**config.mk**
```make
export PLATFORM = asap7
export DESIGN_NAME = host_bus_bridge
export DESIGN_NICKNAME = d
export VERILOG_FILES = /design/src/rtl/hbb_pkg.sv /design/src/rtl/hbb_fifo.sv /design/src/rtl/host_bus_bridge.sv
export SDC_FILE = /design/constraint.sdc
export NUM_CORES = 1
export LEC_CHECK = 0
export ABC_AREA = 1
export BUFFER_PORTS_ARGS = -buffer_cell BUFx2_ASAP7_75t_R
export CELL_PAD_IN_SITES_DETAIL_PLACEMENT = 1
export CELL_PAD_IN_SITES_GLOBAL_PLACEMENT = 1
export CORE_MARGIN = 1.5
export CORE_UTILIZATION = 36
export CORNER = TC
export DETAILED_ROUTE_END_ITERATION = 8
export PLACE_DENSITY = 0.67
export SYNTH_ARGS = -nofsm -noshare
export SYNTH_HDL_FRONTEND = slang
export SYNTH_HIERARCHICAL = 1
export SYNTH_MINIMUM_KEEP_SIZE = 0
export SYNTH_SLANG_ARGS = --single-unit
```
**constraint.sdc**
```tcl
# times in ps, capacitances in fF
create_clock -name clk -period 813 [get_ports clk]
set_clock_uncertainty 15 [all_clocks]
set_input_delay 162.6 -clock clk [delete_from_list [all_inputs] [get_ports clk]]
set_output_delay 162.6 -clock clk [all_outputs]
set_load 0.5 [all_outputs]
```
**src/rtl/hbb_pkg.sv**
```systemverilog
// Shared types and default parameters for the host bus bridge.
package hbb_pkg;

    typedef enum logic [2:0] {
        IDLE     = 3'd0,
        WR_STALL = 3'd1,
        RD_DRAIN = 3'd2,
        RD_ISSUE = 3'd3,
        RD_WAIT  = 3'd4,
        RD_HOLD  = 3'd5
    } hbb_state_e;

    localparam int unsigned HBB_EXT_AW     = 4;
    localparam int unsigned HBB_EXT_DW     = 8;
    localparam int unsigned HBB_INT_DW     = 16;
    localparam int unsigned HBB_FIFO_DEPTH = 4;
    localparam int unsigned HBB_N_TGT      = 2;
    localparam int unsigned HBB_RD_TIMEOUT = 255;

endpackage

```
**src/rtl/hbb_fifo.sv**
```systemverilog
// Posted-write FIFO; pointers carry one extra wrap bit to tell full from empty.
module hbb_fifo #(
    parameter int unsigned WIDTH = 8,
    parameter int unsigned DEPTH = 4
) (
    input  logic             clk,
    input  logic             rst,
    input  logic             push,
    input  logic [WIDTH-1:0] wdata,
    input  logic             pop,
    output logic [WIDTH-1:0] rdata,
    output logic             full,
    output logic             empty
);

    localparam int unsigned AW = $clog2(DEPTH);

    logic [WIDTH-1:0] mem_q [DEPTH];
    logic [AW:0]      wr_ptr_q, wr_ptr_d;
    logic [AW:0]      rd_ptr_q, rd_ptr_d;
    logic             push_ok, pop_ok;

    assign empty   = (wr_ptr_q == rd_ptr_q);
    assign full    = (wr_ptr_q[AW] != rd_ptr_q[AW]) && (wr_ptr_q[AW-1:0] == rd_ptr_q[AW-1:0]);
    assign push_ok = push && !full;
    assign pop_ok  = pop && !empty;
    assign rdata   = mem_q[rd_ptr_q[AW-1:0]];

    always_comb begin
        wr_ptr_d = wr_ptr_q;
        rd_ptr_d = rd_ptr_q;
        if (push_ok) wr_ptr_d = wr_ptr_q + (AW+1)'(1);
        if (pop_ok)  rd_ptr_d = rd_ptr_q + (AW+1)'(1);
    end

    always_ff @(posedge clk) begin
        if (rst) begin
            wr_ptr_q <= '0;
            rd_ptr_q <= '0;
        end else begin
            wr_ptr_q <= wr_ptr_d;
            rd_ptr_q <= rd_ptr_d;
        end
    end

    // Storage needs no reset; the pointers define what is valid.
    always_ff @(posedge clk) begin
        if (push_ok) mem_q[wr_ptr_q[AW-1:0]] <= wdata;
    end

endmodule

```
**src/rtl/host_bus_bridge.sv**
```systemverilog
// Bridges an asynchronous 8-bit strobed host bus onto a 16-bit internal command/response port.
module host_bus_bridge
    import hbb_pkg::*;
#(
    parameter int unsigned EXT_AW     = HBB_EXT_AW,
    parameter int unsigned EXT_DW     = HBB_EXT_DW,
    parameter int unsigned INT_DW     = HBB_INT_DW,
    parameter int unsigned FIFO_DEPTH = HBB_FIFO_DEPTH,
    parameter int unsigned N_TGT      = HBB_N_TGT,
    parameter int unsigned RD_TIMEOUT = HBB_RD_TIMEOUT
) (
    input  logic                    clk,
    input  logic                    rst,
    input  logic                    nrd,
    input  logic                    nwr,
    input  logic                    ncs,
    input  logic [EXT_AW-1:0]       ext_address,
    input  logic [EXT_DW-1:0]       ext_data_in,
    output logic [EXT_DW-1:0]       ext_data_out,
    output logic                    ext_oe,
    output logic                    wait_sig,
    output logic                    cmd_valid,
    input  logic                    cmd_ready,
    output logic                    cmd_write,
    output logic [EXT_AW-2:0]       cmd_addr,
    output logic [INT_DW-1:0]       cmd_data,
    input  logic [N_TGT-1:0]        rsp_valid,
    input  logic [N_TGT*INT_DW-1:0] rsp_data,
    output logic                    err,
    input  logic                    err_clr
);

    localparam int unsigned CAW = EXT_AW - 1;
    localparam int unsigned PW  = CAW + INT_DW;
    localparam int unsigned CW  = $clog2(RD_TIMEOUT + 1);

    // Strobe synchronisers, bit order {nrd, nwr, ncs}; idle high.
    logic [2:0] meta_q, sync_q;
    logic       nrd_s, nwr_s, ncs_s;

    always_ff @(posedge clk) begin
        if (rst) begin
            meta_q <= '1;
            sync_q <= '1;
        end else begin
            meta_q <= {nrd, nwr, ncs};
            sync_q <= meta_q;
        end
    end

    assign {nrd_s, nwr_s, ncs_s} = sync_q;
    assign ext_oe = ~ncs_s & ~nrd_s;

    logic wr_act_d, wr_act_q, rd_act_d, rd_act_q;
    logic start_wr, start_rd;

    assign wr_act_d = ~(ncs_s | nwr_s);
    assign rd_act_d = ~(ncs_s | nrd_s);
    assign start_wr = wr_act_d & ~wr_act_q;
    assign start_rd = rd_act_d & ~rd_act_q & ~start_wr;

    hbb_state_e        state_q, state_d;
    logic [EXT_DW-1:0] lo_q, lo_d, hi_q, hi_d, dout_q, dout_d;
    logic              err_q, err_d;
    logic [CW-1:0]     cnt_q, cnt_d;
    logic [CAW-1:0]    rd_addr_q, rd_addr_d;
    logic [PW-1:0]     pend_q, pend_d;

    logic          fifo_push, fifo_pop, fifo_full, fifo_empty;
    logic [PW-1:0] fifo_wdata, fifo_head, wr_payload;
    logic          rd_issue;

    // Lowest-index response wins: scan from the top so lower indices overwrite.
    logic              rsp_hit;
    logic [INT_DW-1:0] rsp_word;

    always_comb begin
        rsp_hit  = 1'b0;
        rsp_word = '0;
        for (int i = int'(N_TGT) - 1; i >= 0; i--) begin
            if (rsp_valid[i]) begin
                rsp_hit  = 1'b1;
                rsp_word = rsp_data[i*INT_DW +: INT_DW];
            end
        end
    end

    assign wr_payload = PW'({ext_address[EXT_AW-1:1], ext_data_in, lo_q});

    always_comb begin
        state_d    = state_q;
        lo_d       = lo_q;
        hi_d       = hi_q;
        dout_d     = dout_q;
        err_d      = err_q;
        cnt_d      = cnt_q;
        rd_addr_d  = rd_addr_q;
        pend_d     = pend_q;
        fifo_push  = 1'b0;
        fifo_wdata = wr_payload;

        if (err_clr) err_d = 1'b0;

        case (state_q)
            IDLE: begin
                if (start_wr) begin
                    if (!ext_address[0]) begin
                        lo_d = ext_data_in;
                    end else if (!fifo_full) begin
                        fifo_push = 1'b1;
                    end else begin
                        pend_d  = wr_payload;
                        state_d = WR_STALL;
                    end
                end else if (start_rd) begin
                    if (ext_address[0]) begin
                        dout_d  = hi_q;
                        state_d = RD_HOLD;
                    end else begin
                        rd_addr_d = ext_address[EXT_AW-1:1];
                        state_d   = RD_DRAIN;
                    end
                end
            end
            WR_STALL: begin
                if (!fifo_full) begin
                    fifo_push  = 1'b1;
                    fifo_wdata = pend_q;
                    state_d    = IDLE;
                end
            end
            RD_DRAIN: begin
                if (fifo_empty) state_d = RD_ISSUE;
            end
            RD_ISSUE: begin
                if (cmd_ready) begin
                    cnt_d   = '0;
                    state_d = RD_WAIT;
                end
            end
            RD_WAIT: begin
                if (rsp_hit) begin
                    dout_d  = rsp_word[EXT_DW-1:0];
                    hi_d    = rsp_word[2*EXT_DW-1:EXT_DW];
                    state_d = RD_HOLD;
                end else if (cnt_q == CW'(RD_TIMEOUT - 1)) begin
                    dout_d  = '1;
                    hi_d    = '1;
                    err_d   = 1'b1;
                    state_d = RD_HOLD;
                end else begin
                    cnt_d = cnt_q + CW'(1);
                end
            end
            RD_HOLD: begin
                if (nrd_s) state_d = IDLE;
            end
            default: state_d = IDLE;
        endcase
    end

    always_ff @(posedge clk) begin
        if (rst) begin
            state_q   <= IDLE;
            lo_q      <= '0;
            hi_q      <= '0;
            dout_q    <= '0;
            err_q     <= 1'b0;
            cnt_q     <= '0;
            rd_addr_q <= '0;
            pend_q    <= '0;
            wr_act_q  <= 1'b0;
            rd_act_q  <= 1'b0;
        end else begin
            state_q   <= state_d;
            lo_q      <= lo_d;
            hi_q      <= hi_d;
            dout_q    <= dout_d;
            err_q     <= err_d;
            cnt_q     <= cnt_d;
            rd_addr_q <= rd_addr_d;
            pend_q    <= pend_d;
            wr_act_q  <= wr_act_d;
            rd_act_q  <= rd_act_d;
        end
    end

    hbb_fifo #(
        .WIDTH (PW),
        .DEPTH (FIFO_DEPTH)
    ) u_fifo (
        .clk   (clk),
        .rst   (rst),
        .push  (fifo_push),
        .wdata (fifo_wdata),
        .pop   (fifo_pop),
        .rdata (fifo_head),
        .full  (fifo_full),
        .empty (fifo_empty)
    );

    // Reads only issue once the FIFO has drained, so the port is never contended.
    assign rd_issue  = (state_q == RD_ISSUE);
    assign cmd_valid = rd_issue | ~fifo_empty;
    assign cmd_write = ~rd_issue;
    assign cmd_addr  = rd_issue ? rd_addr_q : fifo_head[PW-1:INT_DW];
    assign cmd_data  = rd_issue ? '0 : fifo_head[INT_DW-1:0];
    assign fifo_pop  = ~rd_issue & ~fifo_empty & cmd_ready;

    assign wait_sig     = (state_q == WR_STALL) || (state_q == RD_DRAIN) ||
                          (state_q == RD_ISSUE) || (state_q == RD_WAIT);
    assign ext_data_out = dout_q;
    assign err          = err_q;

endmodule

```
**asap7_excerpts/config.mk**
```make
# Excerpt of asap7/config.mk
# A value set with ?= is a default, which the design's own settings replace.
export DONT_USE_CELLS          = *x1p*_ASAP7* *xp*_ASAP7*
export DONT_USE_CELLS          += SDF* ICG*
export IO_PLACER_H             ?= M4
export IO_PLACER_V             ?= M5
export PLACE_DENSITY ?= 0.60
export MIN_ROUTING_LAYER       ?= M2
export MIN_CLK_ROUTING_LAYER   ?= M4
export MAX_ROUTING_LAYER       ?= M7
```
**asap7_excerpts/tech.lef**
```lef
# Excerpt of asap7/lef/asap7_tech_1x_201209.lef
LAYER M1
  TYPE ROUTING ;
  DIRECTION VERTICAL ;
  PITCH 0.036 ;
  WIDTH 0.018 ;
END M1
LAYER M2
  TYPE ROUTING ;
  DIRECTION HORIZONTAL ;
  WIDTH 0.018 ;
  PITCH 0.045 0.036 ;
END M2
LAYER M3
  TYPE ROUTING ;
  DIRECTION VERTICAL ;
  PITCH 0.036 ;
  WIDTH 0.018 ;
END M3
LAYER M4
  TYPE ROUTING ;
  DIRECTION HORIZONTAL ;
  PITCH 0.048 ;
  WIDTH 0.024 ;
END M4
LAYER M5
  TYPE ROUTING ;
  DIRECTION VERTICAL ;
  PITCH 0.048 ;
  WIDTH 0.024 ;
END M5
LAYER M6
  TYPE ROUTING ;
  DIRECTION HORIZONTAL ;
  PITCH 0.064 ;
  WIDTH 0.032 ;
END M6
LAYER M7
  TYPE ROUTING ;
  DIRECTION VERTICAL ;
  PITCH 0.064 ;
  WIDTH 0.032 ;
  TYPE ROUTING ;
  DIRECTION VERTICAL ;
END M7
# Excerpt of asap7/lef/asap7sc7p5t_28_R_1x_220121a.lef
SITE asap7sc7p5t
  CLASS CORE ;
  SIZE 0.054 BY 0.270 ;
END asap7sc7p5t
```
**asap7_excerpts/setRC.tcl**
```tcl
# Excerpt of asap7/setRC.tcl
# Resistance in kohm and capacitance in fF, per um of wire. Final timing uses extracted values instead.
set_layer_rc -layer M2 -resistance 4.62311E-02 -capacitance 1.84542E-01
set_layer_rc -layer M3 -resistance 3.63251E-02 -capacitance 1.53955E-01
set_layer_rc -layer M4 -resistance 2.03083E-02 -capacitance 1.89434E-01
set_layer_rc -layer M5 -resistance 1.93005E-02 -capacitance 1.71593E-01
set_layer_rc -layer M6 -resistance 1.18619E-02 -capacitance 1.76146E-01
set_layer_rc -layer M7 -resistance 1.25311E-02 -capacitance 1.47030E-01
set_wire_rc -signal -resistance 3.23151E-02 -capacitance 1.73323E-01
set_wire_rc -clock -resistance 5.13971E-02 -capacitance 1.44549E-01
```
**asap7_excerpts/cells.lib**
```liberty
/* An excerpt, not the whole library; the values are those that the flow read. It holds, for a
   selection of cell families, the type with the most instances after synthesis of the first run. It
   also covers part of the worst setup path after layout of the first run. Some of that path's arcs
   have their delay table, with only the index points near the path's slews and loads. Units and
   nominal conditions, the same in each file, are given once. Everything else is left out. */
/* asap7/lib/NLDM/asap7sc7p5t_AO_RVT_TT_nldm_211120.lib.gz */
library (asap7sc7p5t_AO_RVT_TT_nldm_211120) {
  delay_model : table_lookup;
  capacitive_load_unit (1,ff);
  leakage_power_unit : "1pW";
  time_unit : "1ps";
  voltage_unit : "1V";
  nom_temperature : 25;
  nom_voltage : 0.7;
  operating_conditions (PVT_0P7V_25C) {
    process : 1;
    temperature : 25;
    voltage : 0.7;
  }
  lu_table_template (delay_template_7x7_x1) {
    variable_1 : input_net_transition;
    variable_2 : total_output_net_capacitance;
  }
  cell (AO21x1_ASAP7_75t_R) {
    area : 0.08748;
    leakage_power () {
      value : 121.333;
    }
    pin (Y) {
      direction : output;
      function : "(A1 * A2) + (B)";
      timing () {
        related_pin : "A1";
        timing_sense : positive_unate;
        timing_type : combinational;
        cell_rise (delay_template_7x7_x1) {
          index_1 ("10, 20");
          index_2 ("0.72, 1.44");
          values ( \
            "17.9467, 21.2481", \
            "20.0007, 23.3056" \
          );
        }
        cell_fall (delay_template_7x7_x1) {
          index_1 ("20, 40, 80");
          index_2 ("0.72, 1.44");
          values ( \
            "24.4273, 27.4572", \
            "29.9196, 33.0527", \
            "37.4254, 40.6912" \
          );
        }
      }
    }
    pin (A1) {
      direction : input;
      capacitance : 0.556025;
      rise_capacitance : 0.556025;
      fall_capacitance : 0.547479;
    }
    pin (A2) {
      direction : input;
      capacitance : 0.57002;
      rise_capacitance : 0.57002;
      fall_capacitance : 0.56961;
    }
    pin (B) {
      direction : input;
      capacitance : 0.570737;
      rise_capacitance : 0.56451;
      fall_capacitance : 0.570737;
    }
  }
}
/* asap7/lib/NLDM/asap7sc7p5t_INVBUF_RVT_TT_nldm_220122.lib.gz */
library (asap7sc7p5t_INVBUF_RVT_TT_nldm_211120) {
  lu_table_template (delay_template_7x7_x1) {
    variable_1 : input_net_transition;
    variable_2 : total_output_net_capacitance;
  }
  cell (BUFx2_ASAP7_75t_R) {
    area : 0.0729;
    pin (Y) {
      direction : output;
      function : "A";
      timing () {
        related_pin : "A";
        timing_sense : positive_unate;
        timing_type : combinational;
        cell_rise (delay_template_7x7_x1) {
          index_1 ("10, 20");
          index_2 ("1.44, 2.88");
          values ( \
            "18.9382, 22.2233", \
            "22.2077, 25.515" \
          );
        }
      }
    }
    pin (A) {
      direction : input;
      capacitance : 0.534279;
      rise_capacitance : 0.534279;
      fall_capacitance : 0.53423;
    }
  }
  cell (INVx1_ASAP7_75t_R) {
    area : 0.04374;
    leakage_power () {
      value : 51.1588;
    }
    pin (Y) {
      direction : output;
      function : "!A";
      timing () {
        related_pin : "A";
        timing_sense : negative_unate;
        timing_type : combinational;
        cell_fall (delay_template_7x7_x1) {
          index_1 ("80, 160, 320");
          index_2 ("11.52, 23.04, 46.08");
          values ( \
            "68.0362, 105.158, 179.514", \
            "92.1292, 134.491, 208.906", \
            "124.678, 182.428, 267.697" \
          );
        }
      }
    }
    pin (A) {
      direction : input;
      capacitance : 0.619928;
      rise_capacitance : 0.619928;
      fall_capacitance : 0.619647;
    }
  }
}
/* asap7/lib/NLDM/asap7sc7p5t_SEQ_RVT_TT_nldm_220123.lib */
library (asap7sc7p5t_SEQ_RVT_TT_nldm_220123) {
  lu_table_template (delay_template_7x7) {
    variable_1 : input_net_transition;
    variable_2 : total_output_net_capacitance;
  }
  cell (DFFHQNx1_ASAP7_75t_R) {
    area : 0.2916;
    leakage_power () {
      value : 229.737;
    }
    pin (QN) {
      direction : output;
      function : "IQN";
      timing () {
        related_pin : "CLK";
        timing_sense : non_unate;
        timing_type : rising_edge;
        cell_rise (delay_template_7x7) {
          index_1 ("5, 10, 20");
          index_2 ("0.72, 1.44");
          values ( \
            "46.8856, 51.7585", \
            "48.6113, 53.4897", \
            "51.8696, 56.7494" \
          );
        }
      }
    }
    pin (CLK) {
      direction : input;
      capacitance : 0.474736;
      rise_capacitance : 0.474467;
      fall_capacitance : 0.474736;
    }
    pin (D) {
      direction : input;
      capacitance : 0.558822;
      rise_capacitance : 0.558822;
      fall_capacitance : 0.555706;
    }
    ff (IQN,IQNN) {
      clocked_on : "CLK";
      next_state : "!D";
    }
  }
}
/* asap7/lib/NLDM/asap7sc7p5t_SIMPLE_RVT_TT_nldm_211120.lib.gz */
library (asap7sc7p5t_SIMPLE_RVT_TT_nldm_211120) {
  lu_table_template (delay_template_7x7_x1) {
    variable_1 : input_net_transition;
    variable_2 : total_output_net_capacitance;
  }
  cell (NAND2x1_ASAP7_75t_R) {
    area : 0.08748;
    leakage_power () {
      value : 91.2355;
    }
    pin (Y) {
      direction : output;
      function : "(!A) + (!B)";
      timing () {
        related_pin : "B";
        timing_sense : negative_unate;
        timing_type : combinational;
        cell_rise (delay_template_7x7_x1) {
          index_1 ("5, 10, 20, 40");
          index_2 ("0.72, 1.44");
          values ( \
            "8.419, 11.4826", \
            "10.162, 13.1686", \
            "13.3084, 16.7799", \
            "17.7759, 22.5123" \
          );
        }
      }
    }
    pin (A) {
      direction : input;
      capacitance : 0.990183;
      rise_capacitance : 0.990183;
      fall_capacitance : 0.953971;
    }
    pin (B) {
      direction : input;
      capacitance : 0.990331;
      rise_capacitance : 0.988843;
      fall_capacitance : 0.990331;
    }
  }
}
```
# Word level (Yosys, flattened, before mapping)
# Memory sizes are Yosys's and may differ from the RTL's. A register that Yosys moved wholly into a read port is not among the register bits.
# Index checks and enable logic that the tools add are counted.
# totals
memories	1
ramBits	76
word_cells	121
inputBits	53
out_inout_bits	32
regBits	72
# mem_list
memory	words	width	read_ports	rd_ports_with_merged_regs	write_ports	line_no	source
u_fifo.mem_q	4	19	1	1	1	hbb_fifo.sv:18	logic [WIDTH-1:0] mem_q [DEPTH];
# classes
eq_ne	22
n_mux	43
bitwise_logic	19
reduce_logical	19
n_addsub	3
# ops
op	count
$mux 8	9
$mux 16	3
$mux 19	2
$mux 3	12
$pmux 8 s2	2
$ne 2x2->1 const B	9
$pmux 3 s6	1
$ne 3x3->1 const B	4
$mux 1	11
$not 1->1	10
$add 8x1->8 const B	1
$eq 8x8->1 const B	1
$reduce_and 4->1	2
$reduce_and 8->1	1
$add 3x1->3 const B	2
$and 1x1->1	6
$eq 3x2->1 const B	2
$eq 3x3->1 const B	2
$reduce_and 3->1	2
$reduce_bool 2->1	3
$reduce_and 5->1	1
$mux 2	2
$eq 3x1->1 const B	1
$eq 3x3->1	1
9 further kinds	16

# Depth between registers and ports, before layout
# Gate-level depths: netlist of the first run.
# depth
depth_word	9
depth_mapped	15
depth_no_buf	10

# Modules after synthesis
# Netlist of the first run, hierarchy kept.
# by_module_without_submodules
mod	cells_each	area_per_inst_um2	seq_area_each_um2	n_inst
hbb_fifo	582	76.866	24.494	1
host_bus_bridge	503	59.822	19.246	1

# Worst setup path after synthesis of the first run
# No wires, ideal clock.
# synth_path
kind	reg-to-reg
start	register u_fifo.rd_ptr_q[0]
end	memory u_fifo/mem_q[3][8] (netlist bit)
setup_slack_ps	334.5
setup_time_ps	20.5
t_required_ps	777.5
stages_incl_launch_ff	14
arrival_time_ps	443.1
n_path_buf	6
period_less_slack_ps	478.5
cell_sequence	DFFHQNx1 XNOR2x1 NAND2x2 NOR2x2 BUFx2 BUFx2 BUFx2 BUFx2 AOI21x1 NAND2x1 BUFx6f BUFx2 OAI21x1 NAND2x2
# synth_between
elab_chain_cells	9
word_cells_on_any_way	12
cone_classes	eq/ne (1); mux (8); reduce/logical (3)
# synth_lines
element	line_no	source
from (decl)	hbb_fifo.sv:20	logic [AW:0] rd_ptr_q, rd_ptr_d;
from (signal assigned)	hbb_fifo.sv:42	rd_ptr_q <= rd_ptr_d;
$eq 2x2->1 *	hbb_fifo.sv:24	assign full = (wr_ptr_q[AW] != rd_ptr_q[AW]) && (wr_ptr_q[AW-1:0] == rd_ptr_q[AW-1:0]);
$logic_and 1x1->1 *	hbb_fifo.sv:24	
via fifo_full	host_bus_bridge.sv:69	logic fifo_push, fifo_pop, fifo_full, fifo_empty;
$mux 1 *	host_bus_bridge.sv:109, host_bus_bridge.sv:126	
$mux 1	host_bus_bridge.sv:107	if (!ext_address[0]) begin
$mux 1	host_bus_bridge.sv:106	if (start_wr) begin
$pmux 1 s2 *	host_bus_bridge.sv:104	case (state_q)
via fifo_push	host_bus_bridge.sv:69	
$logic_and 1x1->1 *	hbb_fifo.sv:25	assign push_ok = push && !full;
$mux 1 *	hbb_fifo.sv:48	if (push_ok) mem_q[wr_ptr_q[AW-1:0]] <= wdata;
$mux 1 (implied by the code) *	hbb_fifo.sv:48	
to (decl)	hbb_fifo.sv:18	
# The timed path passes the listed nets; every way through them passes the cells marked *.

# The excerpt's cells in the synthesized netlist of the first run
# synth_cells_by_type
lib_cell	count	area_um2
DFFHQNx1	150	43.740
AO21x1	144	12.597
INVx1	136	5.949
NAND2x1	96	8.398
BUFx2	43	3.135
other types (26)	516	62.869
all cells	1085	136.688

# Worst setup path after layout of the first run, arc by arc
# Extracted parasitics: loads include the wires, and delays are computed at the effective capacitance, not at the whole load.
# layout_path_start
kind	reg-to-output
launch_clock_arrival_ps	85.2
# layout_arcs
lib_cell	arc	edge_in_out	wire_delay_in_ps	input_transition_ps	fanout	output_load_fF	cell_delay_ps	t_out_ps
DFFHQNx1	CLK -> QN	rise -> rise	0.0	15.3	1	0.67	50.0	135.2
BUFx3	A -> Y	rise -> rise	0.0	17.0	39	31.59	50.9	186.1
INVx1	A -> Y	rise -> fall	12.2	113.2	22	17.29	95.5	293.9
BUFx3	A -> Y	fall -> fall	1.8	141.8	17	13.48	61.0	356.7
AO21x1	A1 -> Y	fall -> fall	2.1	40.8	1	0.61	29.6	388.4
AO21x1	B -> Y	fall -> fall	0.0	12.0	1	1.09	24.1	412.6
NAND2x1	B -> Y	fall -> rise	0.1	14.2	1	1.06	13.0	425.6
AO21x1	A1 -> Y	rise -> rise	0.2	16.9	1	1.11	21.1	446.8
BUFx2	A -> Y	rise -> rise	0.2	15.9	1	0.71	19.2	466.2
# layout_capture
arrival_time_ps	466.3
t_required_ps	635.4
setup_slack_ps	169.1

==> metrics.yaml, run 1 <==
max-vdd-ir-drop_uv: 1630
grt_usage: 0.0698
dieHeight_um: 22.5
cts.clk_slew.worst_paths_ps: 17
port_buffers: 84
areaGrowthSynthToFinish_pct: 8.55
synth_nets: 1138
drt-vias-per-instance: 6.90
finalNetCount: 1183
detail_route.wl_per_cell_um: 2.24
final_cell_mix: "150 x DFFHQNx1, 144 x AO21x1, 136 x INVx1"
p_leak_nw: 138
critPathMaxStageDelay_ps: 96
ys_types: 31
crit_type: "reg2out"
hold_buffers: 0
wl_m4_um: 140
grt_remaining_overflow: 0
cts_setup_buffers: 0
fin_ws_ps: 169
cts.sinks: 150
cp-end-kind: "output port"
final_layout_size_suffix_gt1_frac: 0.285
grt_max_degree: 61
clkLatencyLatePin_ps: 87
io_pins: 85
synth_area_per_cell_um2: 0.126
initial_core_util: 0.367
dp_hpwl_um: 1980
crit_chain: "BUFx3 -> INVx1 -> BUFx3 -> AO21x1 -> AO21x1 -> NAND2x1 -> AO21x1 -> BUFx2"
numCtsBuffers: 17
crit_end: "cmd_addr[2]"
yosysSeqAreaShare: 0.320
path_buf_inv: 4
antenna_cells: 0
die_x_um: 22.5
power.density_nw_per_um2: 5330
syn_area_um2: 137
setup-violations-final: 0
drt-initial-drc-count: 114
placed_area_um2: 141
rows: 71
ys_ff_latch: 150
crit_fanout: 39
ant_nets: 0
htree_levels: 4
path_depth: 8
worstReg2RegEnd: "u_fifo/mem_q[3][12]$_DFFE_PP_"
min_period_ps: 644
reg2reg_slack_ps: 257
r2r_cells: 11
grt_pass1_vias: 8588
finalSetupTns_ps: 0
synthCells: 1085
layout_commonest_cell: "DFFHQNx1"
final_core_util: 0.398
slew_viol_final: 0
cp.required_ps: 635
num_vias: 8863
finalHoldViolCount: 0
worst_slew_pin_slew_ps: 267
hold_class: "reg2reg"
place_ws_ps: 237
ctsResizeCount: 0
max_slew_margin: 0.165
critPathTopFamily: "buffers and inverters"
cts_tree: "built"
dieArea_um2: 506
reg2reg_from: "state_q[2]$_SDFFE_PP0P_"
max_freq_mhz: 1550
startpoint_type: "flip-flop"
core_region_area_um2: 373
period_share: 0.792
gp_congestion: 0.538
wirelength_um: 2880
rsz0062_at_grt: "no"
clockRootBuffer: "BUFx4"
fin_area_um2: 148
clockBufferDepth: 2
grt_pass1_wl_um: 4500
wl_m3_um: 1400
wl_m2_um: 1260
crit_top_cell: "AO21x1"
status: "finished clean"
drt_pass1_iterations: 4
ys_warn_count: 33
max_cap_violations: 0
slowest_stage: "INVx1"
arrival_ps: 466
drcViolationCount: 0
[cells in the mapped netlist, drive strengths merged]
library cell,number,area share
AND2,38,0.024
AND3,8,0.0051
AND4,1,0.00075
AO21,144,0.092
AOI21,36,0.031
BUF,72,0.050
DFFHQN,150,0.32
INV,143,0.047
NAND2,177,0.15
NAND3,74,0.087
NOR2,67,0.046
NOR3,1,0.0012
OA21,28,0.021
OA211,27,0.023
OAI21,95,0.081
OAI22,5,0.0053
OR2,3,0.0019
OR3,7,0.0045
OR4,1,0.00075
XNOR2,3,0.0037
XOR2,5,0.0061
[where the power goes]
| group | switching (W) | total (W) | internal [W] |
|---|---|---|---|
| Combinational | 0.000161 | 0.000254 | 0.0000934 |
| Clock | 0.0000966 | 0.000263 | 0.000167 |
| Sequential | 0.0000158 | 0.000273 | 0.000258 |
[metal layers]
layer  share of wire  vias up  track usage
M2              0.44     4959        0.161
M4             0.049       76       0.0206
M1                 -     3596            -
M7                 0        -            0
M3              0.49      232        0.140
M6                 0        0            0
M5             0.028        0       0.0177
[through the flow]
step | hold WS, ps | power (W) | std cells
4_1_cts | 31.5 | 0.000798 | 1285
5_1_grt | 32.6 | 0.000815 | 1285
3_3_place_gp | 31.1 | 0.000537 | 1253
3_5_place_dp | 31.4 | 0.000539 | 1253
6_report | 30.8 | 0.000791 | 1285
2_1_floorplan | 30.7 | 0.000515 | 1085
[state kept, by name (all words and copies together) (netlist names), named ones only]
register	cells
u_fifo/mem_q	76
pend_q	19
cnt_q	8
ext_data_out	8
hi_q	8
lo_q	8
meta_q	3
rd_addr_q	3
state_q	3
sync_q	3
u_fifo/rd_ptr_q	3
u_fifo/wr_ptr_q	3
err	1
rd_act_q	1
wr_act_q	1
[logic make-up after synthesis]
group,count (synthesis),share of synthesized area
buffers and inverters,215,0.0975
AO/OA/AOI/OAI,335,0.253
XOR/XNOR,8,0.00981
AND/OR/NAND/NOR,377,0.319
flip-flops,150,0.320
[worst min-delay path by stage]
| stage | slack, ps | from | to | depth (start not counted) |
|---|---|---|---|---|
| 4_1_cts | 31 | meta_q[0]$_SDFF_PP1_ | sync_q[0]$_SDFF_PP1_ | 1 |
| 3_5_place_dp | 31 | meta_q[1]$_SDFF_PP1_ | sync_q[1]$_SDFF_PP1_ | 1 |
| 6_report | 31 | meta_q[1]$_SDFF_PP1_ | sync_q[1]$_SDFF_PP1_ | 1 |
| 2_1_floorplan | 31 | meta_q[0]$_SDFF_PP1_ | sync_q[0]$_SDFF_PP1_ | 1 |
| 3_3_place_gp | 31 | meta_q[0]$_SDFF_PP1_ | sync_q[0]$_SDFF_PP1_ | 1 |
| 5_1_grt | 33 | meta_q[1]$_SDFF_PP1_ | sync_q[1]$_SDFF_PP1_ | 1 |
[cell type report]
class                      instances  area (µm²)
multi-input combinational        720        79.6
fill                            2262         224
inverter                         143        6.43
timing repair buffer              98        7.41
sequential                       150        43.7
tap                              142        4.14
clock inverter                     6       0.846
clock buffer                      26        6.20
No activity file was read; power rests on OpenSTA's default activity.
==> run 2, diff against run 1 <==
PLACE_DENSITY = 0.69   (was 0.67)
clock period = 570 ps   (was 813 ps; I/O delays follow)
==> run 2 against run 1 <==
Hold slack improved by 0.44 ps. Critical path type unchanged. Flip-flop and latch count unchanged. Count of clock-buffer cells in the layout down 7. Via count is 0.70% higher. Sequential power grew 42%. Power up 35%. Sequential share of layout area grew 0.064 points. Critical path depth shrank 1. Largest power group unchanged. Wire length is 1.1% higher. Register-to-register slack got worse by 140 ps. Core utilization down 0.086 points.
==> metrics.yaml, run 2 (synthesis gave the netlist of run 1 again) <==
rsz0062_at_grt: "no"
clockRootBuffer: "BUFx4"
crit_type: "reg2out"
min_period_ps: 524
status: "finished clean"
final_cell_mix: "150 x DFFHQNx1, 144 x AO21x1, 136 x INVx1"
grt_pass1_vias: 8649  # +0.71%
max_freq_mhz: 1910
cts_tree: "built"
swShare: 0.377  # +0.0317
fin_ws_ps: 46.1  # -123 ps
drcViolationCount: 0  # unchanged
finalSetupTns_ps: 0  # unchanged
drt_pass1_iterations: 3  # -1
htree_levels: 4  # unchanged
crit_fanout: 20  # -49%
gp_congestion: 0.548  # +1.9%
largest_register_ffs: 76  # unchanged
arrival_ps: 395  # -71 ps
hold_class: "reg2reg"
finalHoldViolCount: 0  # unchanged
cts_setup_buffers: 0  # unchanged
cp.required_ps: 441  # -194 ps
antenna_cells: 0  # unchanged
power_switching_w: 0.000404  # +48%
max_slew_margin: 0.297  # +0.132
setup-violations-final: 0  # unchanged
slew_viol_final: 0  # unchanged
startpoint_type: "flip-flop"
wirelength_um: 2920  # +1.1%
dieArea_um2: 506  # unchanged
cts.sinks: 150  # unchanged
dp_hpwl_um: 2010  # +1.6%
numCtsBuffers: 17  # unchanged
p_leak_nw: 137  # -0.91%
grt_max_degree: 61  # unchanged
core_region_area_um2: 373  # unchanged
fillers: 2218  # -1.9%
period_share: 0.919
power_frac_comb: 0.341  # +0.019
worst_slew_pin_slew_ps: 225  # -42.4 ps
drt-vias-per-instance: 6.93  # +0.54%
detail_route.wl_per_cell_um: 2.26  # +0.99%
cp-end-kind: "output port"
hold_buffers: 0  # unchanged
critPathMaxStageDelay_ps: 84  # -11 ps
clockBufferDepth: 2  # unchanged
max-vdd-ir-drop_uv: 2150  # +32%
ant_nets: 0  # unchanged
grt_pass1_wl_um: 4590  # +1.9%
seqPwrFrac: 0.364  # +0.018
initial_core_util: 0.367  # unchanged
finalNetCount: 1185  # +0.17%
grt_usage: 0.0713  # +0.00148
slowest_stage: "INVx1"
max_cap_violations: 0  # unchanged
place_ws_ps: 128  # -109 ps
areaGrowthSynthToFinish_pct: 8.32
num_vias: 8925  # +0.70%
die_x_um: 22.5  # unchanged
crit_chain: "BUFx3 -> INVx1 -> AO21x1 -> AO21x1 -> NAND2x1 -> AO21x1 -> BUFx2"
ctsResizeCount: 0  # unchanged
clkLatencyLatePin_ps: 88  # about the same
cts.clk_slew.worst_paths_ps: 18  # about the same
rows: 71  # unchanged
dieHeight_um: 22.5  # unchanged
power.density_nw_per_um2: 7220  # +35%
grt_remaining_overflow: 0  # unchanged
port_buffers: 84  # unchanged
layout_commonest_cell: "DFFHQNx1"
drt-initial-drc-count: 143  # +25%
crit_top_cell: "AO21x1"
io_pins: 85  # unchanged
p_int_w: 0.000666  # +29%
final_layout_size_suffix_gt1_frac: 0.286  # +0.00125
clockPowerShare: 0.295  # -0.038
-- run 2: changes by cell type in the layout (fill, tap and decap cells not counted), sizes merged --
cell | before | now
BUF | 124 | 119
CKINVDC | 1 | 4
INV | 148 | 152
-- run 2: worst paths after layout --
check,start,endpoint,slack [ps],depth (start not counted)
setup / recovery,flip-flop,cmd_addr[0],46,7
hold / removal,meta_q[1]$_SDFF_PP1_,sync_q[1]$_SDFF_PP1_,31,1
hold reg to reg,meta_q[1]$_SDFF_PP1_,sync_q[1]$_SDFF_PP1_,31,1
setup reg to reg,state_q[2]$_SDFFE_PP0P_,u_fifo/mem_q[1][13]$_DFFE_PP_,116,10
-- run 2: layer usage --
| layer | part of all wire | GRT usage | vias to the layer above | routed length, µm |
|---|---|---|---|---|
| M2 | 0.43 | 0.164 | 4953 | 1240 |
| M5 | 0.025 | 0.0172 | 0 | 74 |
| M6 | 0 | 0 | 0 | 0 |
| M7 | 0 | 0 | - | 0 |
| M1 | - | - | 3599 | - |
| M3 | 0.49 | 0.144 | 292 | 1440 |
| M4 | 0.054 | 0.0200 | 81 | 156 |
-- run 2: through the flow --
step	instances	utilization	instance area [µm²]	hold WS (ps)	total power (W)
after floorplan	1085	-	137	30.7	0.000734
after global placement	1255	0.380	142	31.0	0.000766
after detailed placement	1255	0.380	142	31.3	0.000769
after CTS	1287	0.397	148	29.6	0.00108
after global routing	1287	0.397	148	26.7	0.00110
final	1287	0.397	148	31.3	0.00107
-- run 2: area by class of cell --
| cell class | instances | area, µm² | area share |
|---|---|---|---|
| Clock inverter | 13 | 2.36 | 0.0160 |
| Sequential cell | 150 | 43.7 | 0.295 |
| Inverter | 143 | 6.43 | 0.0434 |
| Timing Repair Buffer | 100 | 7.76 | 0.0524 |
| Tap cell | 142 | 4.14 | 0.0280 |
| Clock buffer | 19 | 4.01 | 0.0271 |
| Multi-Input combinational cell | 720 | 79.6 | 0.538 |
-- run 2: critical path: cells and delay by family, from the launching register on --
family	cells	cell delay (ps)
and+or+nand+nor	1	14
DFF	1	51
buffers and inverters	3	141
AOI/OAI and AO/OA	3	90
-- run 2: power groups by stage --
stage | sequential (W) | clock (W) | combinational (W)
3_5_place_dp | 0.000401 | 0 | 0.000368
2_1_floorplan | 0.000394 | 0 | 0.000340
5_1_grt | 0.000391 | 0.000329 | 0.000384
4_1_cts | 0.000390 | 0.000320 | 0.000369
6_report | 0.000389 | 0.000316 | 0.000365
3_3_place_gp | 0.000401 | 0 | 0.000365
==> run 3, diff against run 2 <==
MAX_ROUTING_LAYER = M5   (was not set)
==> run 3 against run 2 <==
First-iteration DRC count grew 21%. Largest power group unchanged. Critical path type unchanged. Power shrank 1.1%. Wire length shrank 0.27%. Non-clock buffer count grew 2. Flip-flop and latch count is the same. Highest routed layer unchanged. Cell count grew 0.16%. Largest cell class unchanged. Sequential share of layout area is essentially flat.
==> metrics.yaml, run 3 (synthesis gave the netlist of run 1 again) <==
dieArea_um2: 506  # unchanged
grt_max_degree: 61  # unchanged
ctsResizeCount: 0  # unchanged
status: "finished clean"
wirelength_um: 2910  # -0.27%
period_share: 0.910  # -0.00909
io_pins: 85  # unchanged
initial_core_util: 0.367  # unchanged
core_region_area_um2: 373  # unchanged
slowest_stage: "INVx1"
worst_slew_pin_slew_ps: 198  # -26.7 ps
cp-end-kind: "output port"
hold_buffers: 0  # unchanged
crit_chain: "BUFx3 -> INVx1 -> AO21x1 -> AO21x1 -> NAND2x1 -> AO21x1 -> BUFx2"
die_x_um: 22.5  # unchanged
cts.sinks: 150  # unchanged
critPathTopFamily: "buffers and inverters"
grt_pass1_wl_um: 4610  # +0.48%
antenna_cells: 0  # unchanged
dieHeight_um: 22.5  # unchanged
finalSetupTns_ps: 0  # unchanged
grt_remaining_overflow: 0  # unchanged
numCtsBuffers: 17  # unchanged
clockBufferDepth: 2  # unchanged
final_core_util: 0.397  # about the same
max_slew_margin: 0.381  # +0.0834
htree_levels: 4  # unchanged
worstReg2RegEnd: "u_fifo/mem_q[1][12]$_DFFE_PP_"
hold_ws_ps: 26.0  # -5.26 ps
min_period_ps: 519  # -5.18 ps
final_layout_size_suffix_gt1_frac: 0.288  # +0.00124
rows: 71  # unchanged
grt_usage: 0.0927  # +0.0214
areaGrowthSynthToFinish_pct: 8.33  # about the same
arrival_ps: 390  # -5 ps
max_cap_violations: 0  # unchanged
drt-vias-per-instance: 6.87  # -0.94%
rsz0062_at_grt: "no"
max_freq_mhz: 1930  # +1.0%
dp_hpwl_um: 1980  # -1.5%
layout_commonest_cell: "DFFHQNx1"
crit_type: "reg2out"
clkLatencyLatePin_ps: 86  # -2 ps
cts_tree: "built"
power.density_nw_per_um2: 7140  # -1.1%
crit_fanout: 20  # unchanged
detail_route.wl_per_cell_um: 2.26  # -0.43%
slew_viol_final: 0  # unchanged
hold_class: "reg2reg"
min_to: "sync_q[0]$_SDFF_PP1_"
ant_nets: 0  # unchanged
reg2reg_from: "u_fifo/wr_ptr_q[0]$_SDFFE_PP0P_"
max-vdd-ir-drop_uv: 3170  # +48%
num_vias: 8855  # -0.78%
port_buffers: 84  # unchanged
path_buf_inv: 3  # unchanged
largest_register_ffs: 76  # unchanged
r2r_cells: 9  # -1
drt-initial-drc-count: 173  # +21%
finalHoldViolCount: 0  # unchanged
setup-violations-final: 0  # unchanged
worstHoldStart: "meta_q[0]$_SDFF_PP1_"
reg2reg_slack_ps: 108  # -8 ps
cts_setup_buffers: 0  # unchanged
gp_congestion: 0.580  # +5.9%
whs_path_depth: 1  # unchanged
grt_pass1_vias: 8852  # +2.3%
critPathMaxStageDelay_ps: 83  # about the same
cts.clk_slew.worst_paths_ps: 18  # about the same
cp.required_ps: 441  # about the same
finalNetCount: 1187  # +0.17%
clockRootBuffer: "BUFx4"
p_leak_nw: 136  # -0.32%
startpoint_type: "flip-flop"
drt_pass1_iterations: 5  # +2
crit_top_cell: "AO21x1"
drcViolationCount: 0  # unchanged
final_cell_mix: "150 x DFFHQNx1, 144 x AO21x1, 136 x INVx1"
==> run 3: cell count changes in the layout (fill, tap and decap cells not counted), sizes merged <==
cell     previous run  this run
CKINVDC             4         5
BUF               119       121
INV               152       151
==> run 3: worst max path at each step <==
stage	to	slack [ps]	cells after the start
floorplan	u_fifo/mem_q[3][8]$_DFFE_PP_	91	13
global placement	u_fifo/mem_q[0][12]$_DFFE_PP_	117	9
detailed placement	u_fifo/mem_q[2][9]$_DFFE_PP_	114	9
CTS	cmd_addr[0]	48	7
global route	cmd_addr[0]	32	7
finish	cmd_addr[2]	51	7
==> run 3: layout make-up <==
cell class                 count  area [µm²]
fill                        2274         225
inverter                     143        6.43
tap                          142        4.14
sequential                   150        43.7
clock inverter                13        2.55
timing repair buffer         102        7.81
clock buffer                  19        3.78
multi-input combinational    720        79.6
==> run 3: power breakdown <==
group          switching [W]  internal (W)
Combinational       0.000231      0.000134
Sequential         0.0000221      0.000367
Clock               0.000150      0.000154
Total               0.000403      0.000655
==> run 3: worst register-to-register path, stage delays in order (launching register included) <==
cell and delay, ps:
DFFHQNx1 87, XNOR2x1 42, NAND2x2 25, NOR2x2 52, AOI21x1 48, INVx1 19, AOI21x1 18, BUFx6f 52
NAND3x1 74, NAND2x2 17
==> run 3: per-stage QoR <==
step           instance area, µm²  cells  setup slack, ps  power, W
2_1_floorplan                 137   1085             91.5  0.000734
3_3_place_gp                  142   1257              117  0.000766
3_5_place_dp                  142   1257              114  0.000770
4_1_cts                       148   1289             48.3   0.00107
5_1_grt                       148   1289             32.2   0.00109
6_report                      148   1289             51.2   0.00106
==> run 3: metal layers <==
layer | GRT usage | vias to the layer above | wire (µm)
M2 | 0.164 | 4917 | 1250
M3 | 0.144 | 258 | 1420
M1 | - | 3605 | -
M7 | - | - | 0
M6 | - | 0 | 0
M4 | 0.0174 | 75 | 137
M5 | 0.0202 | 0 | 102
